**src/rtl/adt7420_pkg.sv**
```systemverilog
// Shared definitions for the ADT7420 temperature sample processing path:
// default widths, FSM state encodings and the min/max preset constants.
package adt7420_pkg;

  localparam int TW_DEFAULT       = 13;
  localparam int WIN_LOG2_DEFAULT = 3;

  // Min starts at the most positive value and max at the most negative one,
  // so any real reading immediately replaces both.
  localparam logic [12:0] MIN_INIT = 13'h0FFF;
  localparam logic [12:0] MAX_INIT = 13'h1000;

  typedef enum logic [1:0] {
    IDLE    = 2'd0,
    CONVERT = 2'd1,
    UPDATE  = 2'd2,
    REPORT  = 2'd3
  } state_t;

endpackage

```
**src/rtl/temp_window_buf.sv**
```systemverilog
// Circular averaging window: 2^WIN_LOG2 temperature words, a wrapping write
// pointer, and a read port that shows the entry about to be overwritten.
import adt7420_pkg::*;

module temp_window_buf #(
  parameter int WIN_LOG2 = WIN_LOG2_DEFAULT,
  parameter int TW       = TW_DEFAULT
) (
  input  logic                 clock,
  input  logic                 reset,
  input  logic                 i_clear,
  input  logic                 i_wrEn,
  input  logic signed [TW-1:0] i_wrData,
  output logic signed [TW-1:0] o_oldest
);

  localparam int DEPTH = 1 << WIN_LOG2;

  logic signed [TW-1:0] r_entries [DEPTH];
  logic [WIN_LOG2-1:0]  r_wrPtr;

  // Entries are zeroed on reset/clear so a partly filled window averages in zeros;
  // the pointer wraps naturally because the depth is a power of two.
  always_ff @(posedge clock) begin
    if (reset || i_clear) begin
      for (int i = 0; i < DEPTH; i++) begin
        r_entries[i] <= '0;
      end
      r_wrPtr <= '0;
    end else if (i_wrEn) begin
      r_entries[r_wrPtr] <= i_wrData;
      r_wrPtr            <= r_wrPtr + WIN_LOG2'(1);
    end
  end

  assign o_oldest = r_entries[r_wrPtr];

endmodule

```
**src/rtl/temp_sample_proc.sv**
```systemverilog
// Temperature sample processor: converts raw sensor bytes, keeps a running
// window average, min/max, a saturating sample count, an over-temperature
// alarm with hysteresis and a sticky overrun flag for dropped samples.
import adt7420_pkg::*;

module temp_sample_proc #(
  parameter int WIN_LOG2 = WIN_LOG2_DEFAULT,
  parameter int TW       = TW_DEFAULT
) (
  input  logic                 FSM_Clk,
  input  logic                 reset,
  input  logic                 sample_valid,
  input  logic [7:0]           temp_msb,
  input  logic [7:0]           temp_lsb,
  input  logic                 clear_stats,
  input  logic signed [TW-1:0] alarm_thr,
  input  logic [7:0]           alarm_hyst,
  output logic signed [TW-1:0] temp_cur,
  output logic signed [TW-1:0] temp_avg,
  output logic signed [TW-1:0] temp_min,
  output logic signed [TW-1:0] temp_max,
  output logic                 out_valid,
  output logic                 avg_valid,
  output logic                 alarm,
  output logic                 overrun,
  output logic [15:0]          sample_count
);

  localparam int          SW          = TW + WIN_LOG2;
  localparam int          AW          = TW + 2;
  localparam logic [15:0] WIN_DEPTH16 = 16'(1 << WIN_LOG2);

  state_t               r_state;
  logic [7:0]           r_rawMsb;
  logic [4:0]           r_rawLsbHi;
  logic signed [TW-1:0] r_tempCur;
  logic signed [TW-1:0] r_tempAvg;
  logic signed [TW-1:0] r_tempMin;
  logic signed [TW-1:0] r_tempMax;
  logic signed [SW-1:0] r_sum;
  logic                 r_outValid;
  logic                 r_avgValid;
  logic                 r_alarm;
  logic                 r_overrun;
  logic [15:0]          r_sampleCount;

  logic signed [TW-1:0] w_oldest;
  logic signed [SW-1:0] w_sumNext;
  logic signed [AW-1:0] w_curExt;
  logic signed [AW-1:0] w_thrExt;
  logic signed [AW-1:0] w_hystExt;
  logic signed [AW-1:0] w_clrLevel;
  logic [15:0]          w_countNext;
  logic                 w_winWrite;
  logic                 w_unusedLsbBits;

  // The three low LSB bits are sensor status flags and carry no temperature.
  assign w_unusedLsbBits = ^temp_lsb[2:0];

  assign w_winWrite  = (r_state == UPDATE) && !clear_stats;
  assign w_sumNext   = r_sum + SW'(r_tempCur) - SW'(w_oldest);
  assign w_countNext = (r_sampleCount == 16'hFFFF) ? r_sampleCount : r_sampleCount + 16'd1;

  // Release level is formed two bits wider so threshold minus hysteresis cannot wrap.
  assign w_curExt   = AW'(r_tempCur);
  assign w_thrExt   = AW'(alarm_thr);
  assign w_hystExt  = AW'({1'b0, alarm_hyst});
  assign w_clrLevel = w_thrExt - w_hystExt;

  temp_window_buf #(
    .WIN_LOG2 (WIN_LOG2),
    .TW       (TW)
  ) u_window (
    .clock    (FSM_Clk),
    .reset    (reset),
    .i_clear  (clear_stats),
    .i_wrEn   (w_winWrite),
    .i_wrData (r_tempCur),
    .o_oldest (w_oldest)
  );

  // Sample FSM: IDLE accepts a read, CONVERT forms the word, UPDATE folds it into
  // the statistics and raises out_valid so every output is fresh during REPORT.
  always_ff @(posedge FSM_Clk) begin
    if (reset) begin
      r_state       <= IDLE;
      r_rawMsb      <= '0;
      r_rawLsbHi    <= '0;
      r_tempCur     <= '0;
      r_tempAvg     <= '0;
      r_tempMin     <= TW'(MIN_INIT);
      r_tempMax     <= TW'(MAX_INIT);
      r_sum         <= '0;
      r_outValid    <= 1'b0;
      r_avgValid    <= 1'b0;
      r_alarm       <= 1'b0;
      r_overrun     <= 1'b0;
      r_sampleCount <= '0;
    end else if (clear_stats) begin
      r_state       <= IDLE;
      r_tempMin     <= TW'(MIN_INIT);
      r_tempMax     <= TW'(MAX_INIT);
      r_sum         <= '0;
      r_outValid    <= 1'b0;
      r_avgValid    <= 1'b0;
      r_overrun     <= 1'b0;
      r_sampleCount <= '0;
    end else begin
      r_outValid <= 1'b0;
      if (sample_valid && (r_state != IDLE)) begin
        r_overrun <= 1'b1;
      end
      case (r_state)
        IDLE: begin
          if (sample_valid) begin
            r_rawMsb   <= temp_msb;
            r_rawLsbHi <= temp_lsb[7:3];
            r_state    <= CONVERT;
          end
        end
        CONVERT: begin
          r_tempCur <= TW'({r_rawMsb, r_rawLsbHi});
          r_state   <= UPDATE;
        end
        UPDATE: begin
          r_sum     <= w_sumNext;
          r_tempAvg <= TW'(w_sumNext >>> WIN_LOG2);
          if (r_sampleCount == 16'd0) begin
            r_tempMin <= r_tempCur;
            r_tempMax <= r_tempCur;
          end else begin
            if (r_tempCur < r_tempMin) r_tempMin <= r_tempCur;
            if (r_tempCur > r_tempMax) r_tempMax <= r_tempCur;
          end
          r_sampleCount <= w_countNext;
          if (w_countNext >= WIN_DEPTH16) r_avgValid <= 1'b1;
          if (r_tempCur >= alarm_thr) begin
            r_alarm <= 1'b1;
          end else if (w_curExt < w_clrLevel) begin
            r_alarm <= 1'b0;
          end
          r_outValid <= 1'b1;
          r_state    <= REPORT;
        end
        REPORT: begin
          r_state <= IDLE;
        end
        default: begin
          r_state <= IDLE;
        end
      endcase
    end
  end

  assign temp_cur     = r_tempCur;
  assign temp_avg     = r_tempAvg;
  assign temp_min     = r_tempMin;
  assign temp_max     = r_tempMax;
  assign out_valid    = r_outValid;
  assign avg_valid    = r_avgValid;
  assign alarm        = r_alarm;
  assign overrun      = r_overrun;
  assign sample_count = r_sampleCount;

endmodule

```
**config.mk**
```make
export PLATFORM = asap7
export DESIGN_NAME = temp_sample_proc
export DESIGN_NICKNAME = d
export VERILOG_FILES = /design/src/rtl/adt7420_pkg.sv /design/src/rtl/temp_window_buf.sv /design/src/rtl/temp_sample_proc.sv
export SDC_FILE = /design/constraint.sdc
export NUM_CORES = 1
export LEC_CHECK = 0
export ABC_AREA = 1
export CAP_MARGIN = 20
export CORE_UTILIZATION = 40
export CORNER = TC
export CTS_CLUSTER_SIZE = 24
export DETAILED_ROUTE_END_ITERATION = 8
export DONT_BUFFER_PORTS = 1
export GPL_TIMING_DRIVEN = 0
export HOLD_SLACK_MARGIN = 5.0
export SETUP_SLACK_MARGIN = 50.0
export SYNTH_ARGS = -nofsm -noshare
export SYNTH_HDL_FRONTEND = slang
export SYNTH_SLANG_ARGS = --single-unit
```
**constraint.sdc**
```tcl
# times in ps, capacitances in fF
create_clock -name FSM_Clk -period 695 [get_ports FSM_Clk]
set_input_delay 34.75 -clock FSM_Clk [delete_from_list [all_inputs] [get_ports FSM_Clk]]
set_output_delay 34.75 -clock FSM_Clk [all_outputs]
set_load 0.5 [all_outputs]
```
# --- Word-level counts from Yosys, hierarchy flattened ---
# Memories as Yosys holds them, arrays and structs flattened. A register that Yosys moved wholly into a read port is not among the register bits.
# Index checks and enable logic that the tools add are counted.
totals:
  reg_bits: 106
  mem_bits_rw: 104
  wordCells: 70
  memories: 1
classes:
  n_addsub: 5
  order_cmp: 5
  eq_ne: 5
  n_mux: 20
  n_bitwise: 1
  reduce_logical: 19
mem_list:
  columns: ["name", "depth", "width", "read_ports", "rd_ports_with_merged_regs", "wr", "line_no", "source"]
  rows:
  - ["u_window.r_entries", 8, 13, 1, 1, 8, "temp_window_buf.sv:19", "logic signed [TW-1:0] r_entries [DEPTH];"]
op_table:
  columns: ["op", "count"]
  rows:
  - ["two-way mux 13 bit", 5]
  - ["adder 16 x 1 -> 16 bit (second input constant)", 1]
  - ["adder 16 x 13 -> 16 bit", 1]
  - ["== test 16 bit (second input constant)", 1]
  - [">= comparator 16 x 4 -> 1 bit (second input constant)", 1]
  - ["zero test 16 bit", 1]
  - ["two-way mux 16 bit", 1]
  - ["subtractor 16 x 13 -> 16 bit", 1]
  - ["less-than comparator 13 x 14 -> 1 bit", 1]
  - ["subtractor 13 x 9 -> 14 bit", 1]
  - [">= comparator 13 bit", 1]
  - ["> comparator 13 bit", 1]
  - ["less-than comparator 13 bit", 1]
  - ["OR reduction 13 bit", 1]
  - ["AND reduction 2 bit", 5]
  - ["two-way mux 1 bit", 9]
  - ["two-way mux 3 bit", 3]
  - ["case mux 2 bit (4 select lines)", 1]
  - ["nonzero test 2 bit", 4]
  - ["AND reduction 3 bit", 2]
  - ["== test 2 bit (second input constant)", 2]
  - ["adder 3 x 1 -> 3 bit (second input constant)", 1]
  - ["== test 2 x 1 -> 1 bit (second input constant)", 1]
  - ["logical AND 1 bit", 2]
  - ["7 further kinds", 7]

# --- Depth between registers and ports, before layout ---
# Gate-level depths: netlist of run 1.
depth:
  ltp_word: 7
  mapped_depth: 20
  mapped_depth_nobuf: 17

# --- Cells and area by module ---
# A second synthesis of run 1 with hierarchy kept.
unflattened:
  hier_cells: 1643
  hier_area_um2: 198.084
modules_own_cells:
  columns: ["mod", "n_inst", "cells_per_inst", "area_each_um2", "seq_area_each_um2"]
  rows:
  - ["temp_sample_proc", 1, 920, 109.117, 30.035]
  - ["temp_window_buf", 1, 723, 88.967, 32.076]

# --- Worst setup path after synthesis of run 1 ---
# No wires, ideal clock.
synth_path:
  path_type: "register to register"
  start: "register with a tool-made name"
  end: "register r_sum[12]"
  setup_time_ps: 21.1
  t_arrival_ps: 546.7
  required_time_ps: 673.9
  path_slack_ps: 127.2
  stages_incl_launch_ff: 20
  n_path_buf: 3
  synth_period_minus_slack_ps: 567.8
  cell_sequence: "DFFHQNx1 BUFx6f INVx5 BUFx2 BUFx2 AO21x1 AO21x1 AO21x1 NAND2x1 FAx1 INVx1 FAx1 AO21x1 OA21x2 AO21x1 AO21x1 AO21x1 AOI21x1 XOR2x2 AOI21x1"
synth_lines:
  columns: ["item", "line_no", "source"]
  rows:
  - ["end signal: assignment", "temp_sample_proc.sv:126", "r_sum <= w_sumNext;"]
  - ["end: declaration", "temp_sample_proc.sv:40", "logic signed [SW-1:0] r_sum;"]

==> results of run 1 <==
[per-layer routing]
layer / track usage [%] / up-vias / wire length [µm]
M1: - / 5176 / -
M2: 23.8 / 7432 / 1780
M3: 21.0 / 705 / 2220
M4: 2.38 / 118 / 412
M5: 1.38 / 0 / 118
M6: 0 / 0 / 0
M7: 0 / - / 0
[cells in the final DEF, fill, tap and decap left out, types with 5 or more instances in the layout]
cell type and instances:
XNOR2x2 13, NAND2x1 110, DFFHQNx1 213, OA211x2 31, OR2x2 5, OAI21x1 65, AO21x1 198, AOI21x1 119
AO22x1 6, FAx1 16, AO32x1 107, BUFx2 173, BUFx3 10, OA21x2 23, AND4x1 6, XOR2x2 36
BUFx4f 11, NAND3x1 5, NOR2x1 57, AND2x2 44, AOI22x1 12, BUFx8 24, INVx1 240, AND3x1 30
[flip-flops by register name, indices dropped and copies added, names as in the netlist, named ones only]
name,flops
r_sum,16
temp_max,13
overrun,1
u_window.r_entries,104
temp_cur,13
alarm,1
r_state,2
temp_avg,13
temp_min,13
avg_valid,1
r_rawMsb,8
u_window.r_wrPtr,3
out_valid,1
sample_count,16
r_rawLsbHi,5
[area by class of cell]
class	count	area, µm²	area share (%)
flip-flops and latches	213	62.1	31.8
well taps	156	4.55	2.33
clock buffers	44	6.23	3.19
repair buffers	72	5.26	2.70
inverters	242	10.7	5.47
plain buffers	110	8.57	4.40
multi-input cells	910	97.5	50.0
clock inverters	1	0.117	0.0598
[power by group]
group | internal, mW | switching, mW
clock network | 0.163 | 0.133
logic | 0.0623 | 0.0782
registers | 0.370 | 0.00395
[worst max-delay path, stage by stage, from the launching register on]
cell	delay, ps
DFFHQNx1	54
BUFx6f	27
INVx5	16
BUFx2	35
BUFx3	36
AO21x1	26
AO21x1	22
AO21x1	26
NAND2x1	22
FAx1	72
AND2x2	41
OR2x2	26
INVx1	9
AO21x1	18
OA21x2	25
AO21x1	28
AO21x1	26
AO21x1	27
AOI21x1	13
XOR2x2	31
AOI21x1	13
[stage by stage]
| stage | utilization [%] | worst slack [ps] | cells | hold WS, ps |
|---|---|---|---|---|
| after floorplan | - | 127 | 1475 | 44.0 |
| after global placement | 41.2 | 66.3 | 1631 | 49.2 |
| after detailed placement | 41.2 | 60.8 | 1631 | 48.8 |
| after CTS | 43.8 | 57.5 | 1746 | 5.17 |
| after global routing | 43.9 | 52.3 | 1748 | 6.92 |
| final | 43.9 | 72.6 | 1748 | 8.84 |
[worst paths after layout]
path            startpoint        end  slack (ps)  depth (start not counted)
max reg2reg           flop  r_sum[12]          73                         20
max                   flop  r_sum[12]          73                         20
min reg2reg      avg_valid  avg_valid          57                          1
min          alarm_thr[11]      alarm           9                          8
[logic make-up (layout without fill, tap and decap cells)]
group | Yosys count | count (layout) | share of synthesized area [%]
xor gates and xnor gates | 49 | 49 | 4.39
buffers and inverters | 352 | 469 | 10.7
AOI/OAI and AO/OA | 569 | 569 | 34.2
DFF | 213 | 213 | 34.7
adders and majority gates | 20 | 20 | 2.12
and+or+nand+nor | 272 | 272 | 13.8
[repair_timing]
item                                    CTS  global route
endpoints found under the setup margin    0             4
endpoints found under the hold margin    49             1
setup buffers                             0             1
hold buffers                             70             1
resized for setup                         0             2
==> metrics.csv, run 1 <==
metric,value,unit
grt_max_degree,15,
ys_types,37,
yosysTopAreaCellShare,34.7,%
outcome,"finished, final reports clean",
vias,13400,
fill_cells,2296,
cap_violations,0,
clkSinkCount,213,
setup_viol,0,
min_path_type,in2reg,
tightest_slew,112,ps
synthCells,1475,
crit_type,reg2reg,
peakVddDrop,1.50,mV
stdcell_area,195,µm²
syn-cell-area,179,µm²
cts_max_path_buffers,3,
clk_latency,104,ps
yosys_warnings,1,
die_h,23.1,µm
grt_setup_unrepaired,no,
setup_tns,0,ps
clkTransAtPathRegs,15,ps
cp_data_arrival_time,706,ps
avgSynthCellArea,0.121,µm²
synth_area_leader_cell,DFFHQNx1,
synth.area.top_cells,"DFFHQNx1, AO21x1, AOI21x1, AO32x1, INVx1",
endpoint_kind,flop,
start_util,40.2,%
syn-num-nets,1532,
slew_viol_final,0,
area_growth,9.05,%
cts_tree,done,
fp-row-count,78,
cellLeakagePower,181,nW
p_per_area,4150,nW/µm²
postPlaceCellArea,183,µm²
skew,9.86,ps
viasPerCell,7.68,
timing.final.crit_share,89.6,%
htreeDepth,1,
period_minus_slack,622,ps
worstPathMaxFanout,10,
dr.pass1.iters,4,
drive_gt1_share,24.4,%
gp_congestion,0.579,
grt_usage,10.1,%
cts_made_buffers,27,
drc,0,
grt_pass1_wl,6810,µm
root_buffer,BUFx4,
power,0.810,mW
routed_wl,4530,µm
dieArea,536,µm²
wl_per_cell,2.59,µm
ioPinCount,113,
grt_overflow,0,
synth.ff_latch_count,213,
grt_pass1_vias,12300,
seq_area_frac_synth,34.7,%
maxSlewHeadroom,64.9,%
async_reset_ff_share,0,%
fp.coreArea,445,µm²
die_w,23.1,µm
synth_most_common_cell,INVx1,
io_buffers,0,
ant_nets,0,
antenna_cells,0,
crit_required,778,ps
hpwl,3410,µm
synth_commonest_cells,"INVx1, DFFHQNx1, AO21x1, AOI21x1, NAND2x1",
fmax,1610,MHz
final_nets,1633,
hold_violations,0,
first_iter_violations,252,
worst_setup_path_start_kind,flop,
synth_flop_cell,DFFHQNx1,
Note: power is estimated with default switching activity, not from simulation.
==> inputs of run 2 (changes only) <==
--- a/config.mk
+++ b/config.mk
@@ -9,6 +9,7 @@
 export CAP_MARGIN = 20
 export CORE_UTILIZATION = 40
 export CORNER = TC
+export CTS_BUF_LIST = BUFx2_ASAP7_75t_R
 export CTS_CLUSTER_SIZE = 24
 export DETAILED_ROUTE_END_ITERATION = 8
 export DONT_BUFFER_PORTS = 1
==> run 2 against run 1 <==
Power is 7.8% lower. Die area stayed put. Setup slack worse by 7.2 ps. Global-route usage is 0.23 points higher. Cell area hardly changed. Clock skew is 2.3 ps higher. Cell count is 2.5% higher. Clock-buffer cell count is 17 higher. First-iteration DRC count is 7.9% higher. Fmax is 1.1% lower. Critical path type unchanged.
==> metrics.csv, run 2 (same netlist as run 1, synthesis figures left out) <==
metric,value,unit,change
cts_max_path_buffers,3,,unchanged
critPathSlowestCell,FAx1,,unchanged
slew_viol_final,0,,unchanged
final_cell_mix,"BUFx2, INVx1, DFFHQNx1",,"was INVx1, DFFHQNx1, AO21x1"
power.share.clock,31.4,%,was 36.5%
gp_congestion,0.579,,unchanged
antenna_cells,0,,unchanged
die_w,23.1,µm,unchanged
ioPinCount,113,,unchanged
cap_violations,0,,unchanged
hpwl,3410,µm,unchanged
final_nets,1663,,"was 1,633"
cts_made_buffers,41,,was 27
crit_required,779,ps,was 778 ps
timing.final.crit_share,90.6,%,was 89.6%
critPathBufInv,5,,unchanged
worst_setup_path_start_kind,flop,,unchanged
grt_max_degree,13,,was 15
viasPerCell,7.62,,was 7.68
clk_latency,105,ps,was 104 ps
p_switching,0.227,mW,was 0.215 mW
clkSinkCount,213,,unchanged
fp.coreArea,445,µm²,unchanged
p_per_area,3830,nW/µm²,was 4150 nW/µm²
period_minus_slack,630,ps,was 622 ps
intPower,0.521,mW,was 0.595 mW
outcome,"finished, final reports clean",,unchanged
drive_gt1_share,26.4,%,was 24.4%
placed_cells,1631,,unchanged
area_growth,9.07,%,was 9.05%
worstPathMaxFanout,10,,unchanged
critPathMaxStageDelay,80,ps,was 72 ps
vias,13600,,"was 13,400"
setup_tns,0,ps,unchanged
grt_setup_unrepaired,no,,unchanged
switching_share,30.3,%,was 26.6%
setup_viol,0,,unchanged
tightest_slew,110,ps,was 112 ps
hold_violations,0,,unchanged
fp-row-count,78,,unchanged
fill_cells,2341,,"was 2,296"
root_buffer,BUFx2,,was BUFx4
combPwrFrac,19.1,%,was 17.4%
drc,0,,unchanged
grt_usage,10.3,%,was 10.1%
ant_nets,0,,unchanged
dr.pass1.iters,4,,unchanged
cellLeakagePower,179,nW,was 181 nW
clkTransAtPathRegs,30,ps,was 15 ps
cp_data_arrival_time,713,ps,was 706 ps
grt_pass1_vias,12500,,"was 12,300"
whs,16.4,ps,was 8.84 ps
fmax,1590,MHz,was 1610 MHz
largest_register,u_window.r_entries,,unchanged
maxSlewHeadroom,65.6,%,was 64.9%
path_cells,BUFx6f > INVx5 > BUFx2 > BUFx3 > AO21x1 > AO21x1 > AO21x1 > NAND2x1 > FAx1 > INVx1 > FAx1 > AO21x1 > OA21x2 > AO21x1 > AO21x1 > AO21x1 > AOI21x1 > XOR2x2 > AOI21x1,,was BUFx6f > INVx5 > BUFx2 > BUFx3 > AO21x1 > AO21x1 > AO21x1 > NAND2x1 > FAx1 > AND2x2 > OR2x2 > INVx1 > AO21x1 > OA21x2 > AO21x1 > AO21x1 > AO21x1 > AOI21x1 > XOR2x2 > AOI21x1
grt_pass1_wl,6900,µm,was 6810 µm
first_iter_violations,272,,was 252
layout_commonest_cell,BUFx2,,was INVx1
min_path_type,in2reg,,unchanged
crit_top_cell,AO21x1,,unchanged
start_util,40.2,%,unchanged
grt_overflow,0,,unchanged
routed_wl,4600,µm,was 4530 µm
skew,12.2,ps,was 9.86 ps
io_buffers,0,,unchanged
seq_power_share,49.5,%,was 46.1%
die_h,23.1,µm,unchanged
largest_reg_flops,104,,unchanged
wl_per_cell,2.57,µm,was 2.59 µm
htreeDepth,2,,was 1
crit_type,reg2reg,,unchanged
dieArea,536,µm²,unchanged
endpoint_kind,flop,,unchanged
fin_cells,1791,,"was 1,748"
power,0.747,mW,was 0.810 mW
cp_top_family,compound AO/OA/AOI/OAI gates,,unchanged
peakVddDrop,1.18,mV,was 1.50 mV
cts_tree,done,,unchanged
-- run 2: cell types whose count changed in the layout (fill, tap and decap cells not counted), moves of 2 or more --
cell / before / now
BUFx2: 173 / 242
BUFx8: 24 / 0
BUFx4f: 11 / 4
INVx2: 1 / 8
BUFx4: 3 / 0
INVx3: 0 / 2
-- run 2: final timing paths --
path,from,end,slack [ps],cells after the start
worst min-delay path,reset,temp_avg[12],16,6
worst max-delay path,flop,r_sum[12],65,19
worst min register to register,avg_valid,avg_valid,56,1
worst max register to register,flop,r_sum[12],65,19
-- run 2: timing repair --
item / in CTS / in global routing
setup buffers: 0 / 1
hold buffers: 87 / 0
hold endpoints to repair: 53 / 0
endpoints found under the setup margin: 0 / 4
resized for setup: 0 / 3
-- run 2: per-layer routing --
layer  part of all wire [%]  up-vias  wire (µm)  global-route usage (%)
M7                        0        -          0                       0
M6                        0        0          0                       0
M5                      2.8        2        128                    1.82
M4                       10      138        465                    2.88
M3                       49      772       2230                    21.1
M2                       39     7478       1770                    24.0
M1                        -     5249          -                       -
-- run 2: cell type report --
cell class | instances | area (µm²) | share of cell area, %
clock inverter | 11 | 0.744 | 0.381
inverter | 242 | 10.7 | 5.46
timing repair buffer | 88 | 6.43 | 3.30
multi-input combinational | 910 | 97.5 | 50.0
tap | 156 | 4.55 | 2.33
sequential | 213 | 62.1 | 31.8
clock buffer | 61 | 4.45 | 2.28
buffer | 110 | 8.60 | 4.41
-- run 2: power by group through the flow --
| stage | combinational (mW) | clock [mW] | sequential (mW) |
|---|---|---|---|
| 2_1_floorplan | 0.118 | 0 | 0.385 |
| 3_3_place_gp | 0.132 | 0 | 0.385 |
| 3_5_place_dp | 0.133 | 0 | 0.385 |
| 4_1_cts | 0.142 | 0.237 | 0.370 |
| 5_1_grt | 0.150 | 0.251 | 0.370 |
| 6_report | 0.143 | 0.235 | 0.370 |
-- run 2: worst register-to-register path: cells and delay by family, from the launching register on --
family	cells	stage delay, ps
xor+xnor	1	31
buf+inv	5	149
simple gates	1	19
fa+ha+maj	2	111
compound gates	10	242
flops	1	57
-- run 2: stage by stage --
step	util, %	worst slack (ps)	instance area, µm²
floorplan	-	127	179
global placement	41.2	66.3	183
detailed placement	41.2	60.8	183
CTS	43.8	55.1	195
global route	43.9	48.4	195
finish	43.9	65.3	195
==> inputs of run 3 (changes only) <==
--- a/config.mk
+++ b/config.mk
@@ -18,4 +18,6 @@
 export SETUP_SLACK_MARGIN = 50.0
 export SYNTH_ARGS = -nofsm -noshare
 export SYNTH_HDL_FRONTEND = slang
+export SYNTH_HIERARCHICAL = 1
+export SYNTH_MINIMUM_KEEP_SIZE = 0
 export SYNTH_SLANG_ARGS = --single-unit
==> run 3 against run 2 <==
First-iteration DRC count shrank 36%. Hold slack improved by 2.6 ps. Power decreased by 1.7%.
==> metrics.csv, run 3 <==
metric,value,unit,change
outcome,"finished, final reports clean",,unchanged
grt_pass1_wl,6770,µm,was 6900 µm
hold_violations,0,,unchanged
io_buffers,0,,unchanged
synth.ff_latch_count,213,,unchanged
synth_fa_ha_area_share,2.05,%,was 2.12%
hold_depth,6,,unchanged
skew,13.6,ps,was 12.2 ps
die_w,24.3,µm,was 23.1 µm
final_nets,1832,,"was 1,663"
crit_required,778,ps,was 779 ps
vias,13800,,"was 13,600"
grt_max_degree,15,,was 13
cp_data_arrival_time,691,ps,was 713 ps
routed_wl,4460,µm,was 4600 µm
endpoint_kind,flop,,unchanged
synth_commonest_cells,"NAND2x1, INVx1, DFFHQNx1, OAI21x1, NOR2x1",,"was INVx1, DFFHQNx1, AO21x1, AOI21x1, NAND2x1"
p_switching,0.217,mW,was 0.227 mW
dieArea,588,µm²,was 536 µm²
cts_tree,done,,unchanged
worstPathMaxFanout,10,,unchanged
setup_slack,86.9,ps,was 65.3 ps
power.share.clock,31.7,%,was 31.4%
wl_per_cell,2.27,µm,was 2.57 µm
switching_share,29.6,%,was 30.3%
root_buffer,BUFx2,,unchanged
largest_reg_flops,104,,unchanged
timing.final.crit_share,87.5,%,was 90.6%
synth.area.top_cells,"DFFHQNx1, NAND2x1, OAI21x1, AOI21x1, INVx1",,"was DFFHQNx1, AO21x1, AOI21x1, AO32x1, INVx1"
avgSynthCellArea,0.121,µm²,about the same
cellLeakagePower,201,nW,was 179 nW
multi_input_area,116,µm²,was 97.5 µm²
cts_made_buffers,41,,unchanged
fmax,1640,MHz,was 1590 MHz
regArea,62.1,µm²,unchanged
synth_compound_area_share,26.4,%,was 34.2%
maxSlewHeadroom,60.5,%,was 65.6%
crit_type,reg2reg,,unchanged
combPwrFrac,17.8,%,was 19.1%
grt_setup_unrepaired,no,,unchanged
synth_most_common_cell,NAND2x1,,was INVx1
largest_register,u_window/r_entries,,was u_window.r_entries
grt_usage,9.14,%,was 10.3%
setup_viol,0,,unchanged
intPower,0.517,mW,was 0.521 mW
slew_viol_final,0,,unchanged
synthXorXnorAreaFrac,3.72,%,was 4.39%
drc,0,,unchanged
yosys_warnings,33,,was 1
layout_commonest_cell,NAND2x1,,was BUFx2
yosysTopAreaCellShare,31.4,%,was 34.7%
area_growth,8.20,%,was 9.07%
postPlaceCellArea,203,µm²,was 183 µm²
grt_overflow,0,,unchanged
final_cell_mix,"NAND2x1, INVx1, DFFHQNx1",,"was BUFx2, INVx1, DFFHQNx1"
fp-row-count,82,,was 78
drive_gt1_share,26.9,%,was 26.4%
clkTransAtPathRegs,26,ps,was 30 ps
die_h,24.3,µm,was 23.1 µm
synth_simple_gate_area_share,26.6,%,was 13.8%
start_util,40.3,%,was 40.2%
period_minus_slack,608,ps,was 630 ps
synthCells,1643,,"was 1,475"
antenna_cells,0,,unchanged
cap_violations,0,,unchanged
async_reset_ff_share,0,%,unchanged
p_per_area,3430,nW/µm²,was 3830 nW/µm²
clk_latency,101,ps,was 105 ps
synth_area_leader_cell,DFFHQNx1,,unchanged
first_iter_violations,174,,was 272
clkSinkCount,213,,unchanged
seq_power_share,50.4,%,was 49.5%
m2_length,1860,µm,was 1770 µm
stdcell_area,214,µm²,was 195 µm²
fill_cells,2507,,"was 2,341"
reg2reg_depth,21,,was 19
wl_m4,389,µm,was 465 µm
gp_congestion,0.560,,was 0.579
dr.pass1.iters,4,,unchanged
synth_flop_cell,DFFHQNx1,,unchanged
htreeDepth,2,,unchanged
viasPerCell,7.01,,was 7.62
syn-num-nets,1702,,"was 1,532"
ant_nets,0,,unchanged
m3_length,2060,µm,was 2230 µm
worst_setup_path_start_kind,flop,,unchanged
peakVddDrop,1.57,mV,was 1.18 mV
postCtsSetupBuffers,0,,unchanged
dp_slack,85.1,ps,was 60.8 ps
ys_types,41,,was 37
ioPinCount,113,,unchanged
tightest_slew,127,ps,was 110 ps
grt_pass1_vias,12600,,"was 12,500"
fp.coreArea,491,µm²,was 445 µm²
synth_comb_area_leader,simple AND/OR/NAND/NOR gates,,was compound AO/OA/AOI/OAI gates
cts_max_path_buffers,3,,unchanged
min_path_type,in2reg,,unchanged
syn-cell-area,198,µm²,was 179 µm²
setup_tns,0,ps,unchanged
seq_area_frac_synth,31.4,%,was 34.7%
hpwl,3390,µm,was 3410 µm
[run 3: changes by cell type in the layout (fill, tap and decap cells not counted), moves of 18 or more]
cell / change
AND2x2: +18
AO21x1: -134
AO32x1: -105
AOI21x1: -21
BUFx2: -50
NAND2x1: +189
NOR2x1: +47
OA21x2: +27
OAI21x1: +127
[run 3: path summary, 6_finish.rpt]
path	from	to	slack, ps
max reg2reg	flop	r_sum[14]	87
max	flop	r_sum[14]	87
min reg2reg	avg_valid	avg_valid	55
min	reset	temp_avg[0]	19
[run 3: worst max-delay path, cell delays in order (launching register included)]
cell and delay, ps:
DFFHQNx1 52, BUFx3 27, BUFx3 31, BUFx6f 31, OAI21x1 17, NOR2x1 15
OAI21x1 18, NAND2x1 16, FAx1 53, INVx1 22, FAx1 26, FAx1 35
INVx1 26, FAx1 38, NOR2x1 23, OA21x2 31, AO221x1 37, AOI21x1 20
OAI21x1 13, NAND2x1 13, XOR2x2 31, AOI21x1 13
[run 3: logic make-up after synthesis]
kind of cell / Yosys count
compound gates: 464
xor+xnor: 46
fa+ha+maj: 21
buf+inv: 340
flops: 213
simple gates: 559
[run 3: power groups by stage]
stage | registers (mW) | clock network [mW] | logic (mW)
2_1_floorplan | 0.385 | 0 | 0.110
3_3_place_gp | 0.386 | 0 | 0.121
3_5_place_dp | 0.386 | 0 | 0.122
4_1_cts | 0.370 | 0.237 | 0.129
5_1_grt | 0.370 | 0.252 | 0.138
6_report | 0.370 | 0.233 | 0.131
[run 3: timing repair]
action                                 CTS  global route
hold buffers                            72            15
gates resized for setup                  0             0
setup endpoints to repair                0             0
endpoints found under the hold margin   92            15
[run 3: layer usage]
layer / share of wire (%) / track usage, %
M5: 3.5 / 2.27
M2: 42 / 21.7
M7: 0 / 0
M3: 46 / 17.7
M6: 0 / 0
M4: 8.7 / 3.00
[run 3: layout make-up]
class,instances,area share [%]
plain buffers,81,3.75
clock buffers,66,2.24
clock inverters,5,0.143
inverters,259,5.42
multi-input cells,1090,54.3
flip-flops and latches,213,29.0
well taps,164,2.23
repair buffers,87,2.96
[run 3: metrics by stage]
step,hold WS (ps),utilization (%),std cells,power (mW)
2_1_floorplan,44.0,-,1643,0.494
3_3_place_gp,46.5,41.3,1807,0.507
3_5_place_dp,46.9,41.3,1807,0.508
4_1_cts,5.16,43.4,1950,0.736
5_1_grt,7.52,43.6,1965,0.760
6_report,19.0,43.6,1965,0.734
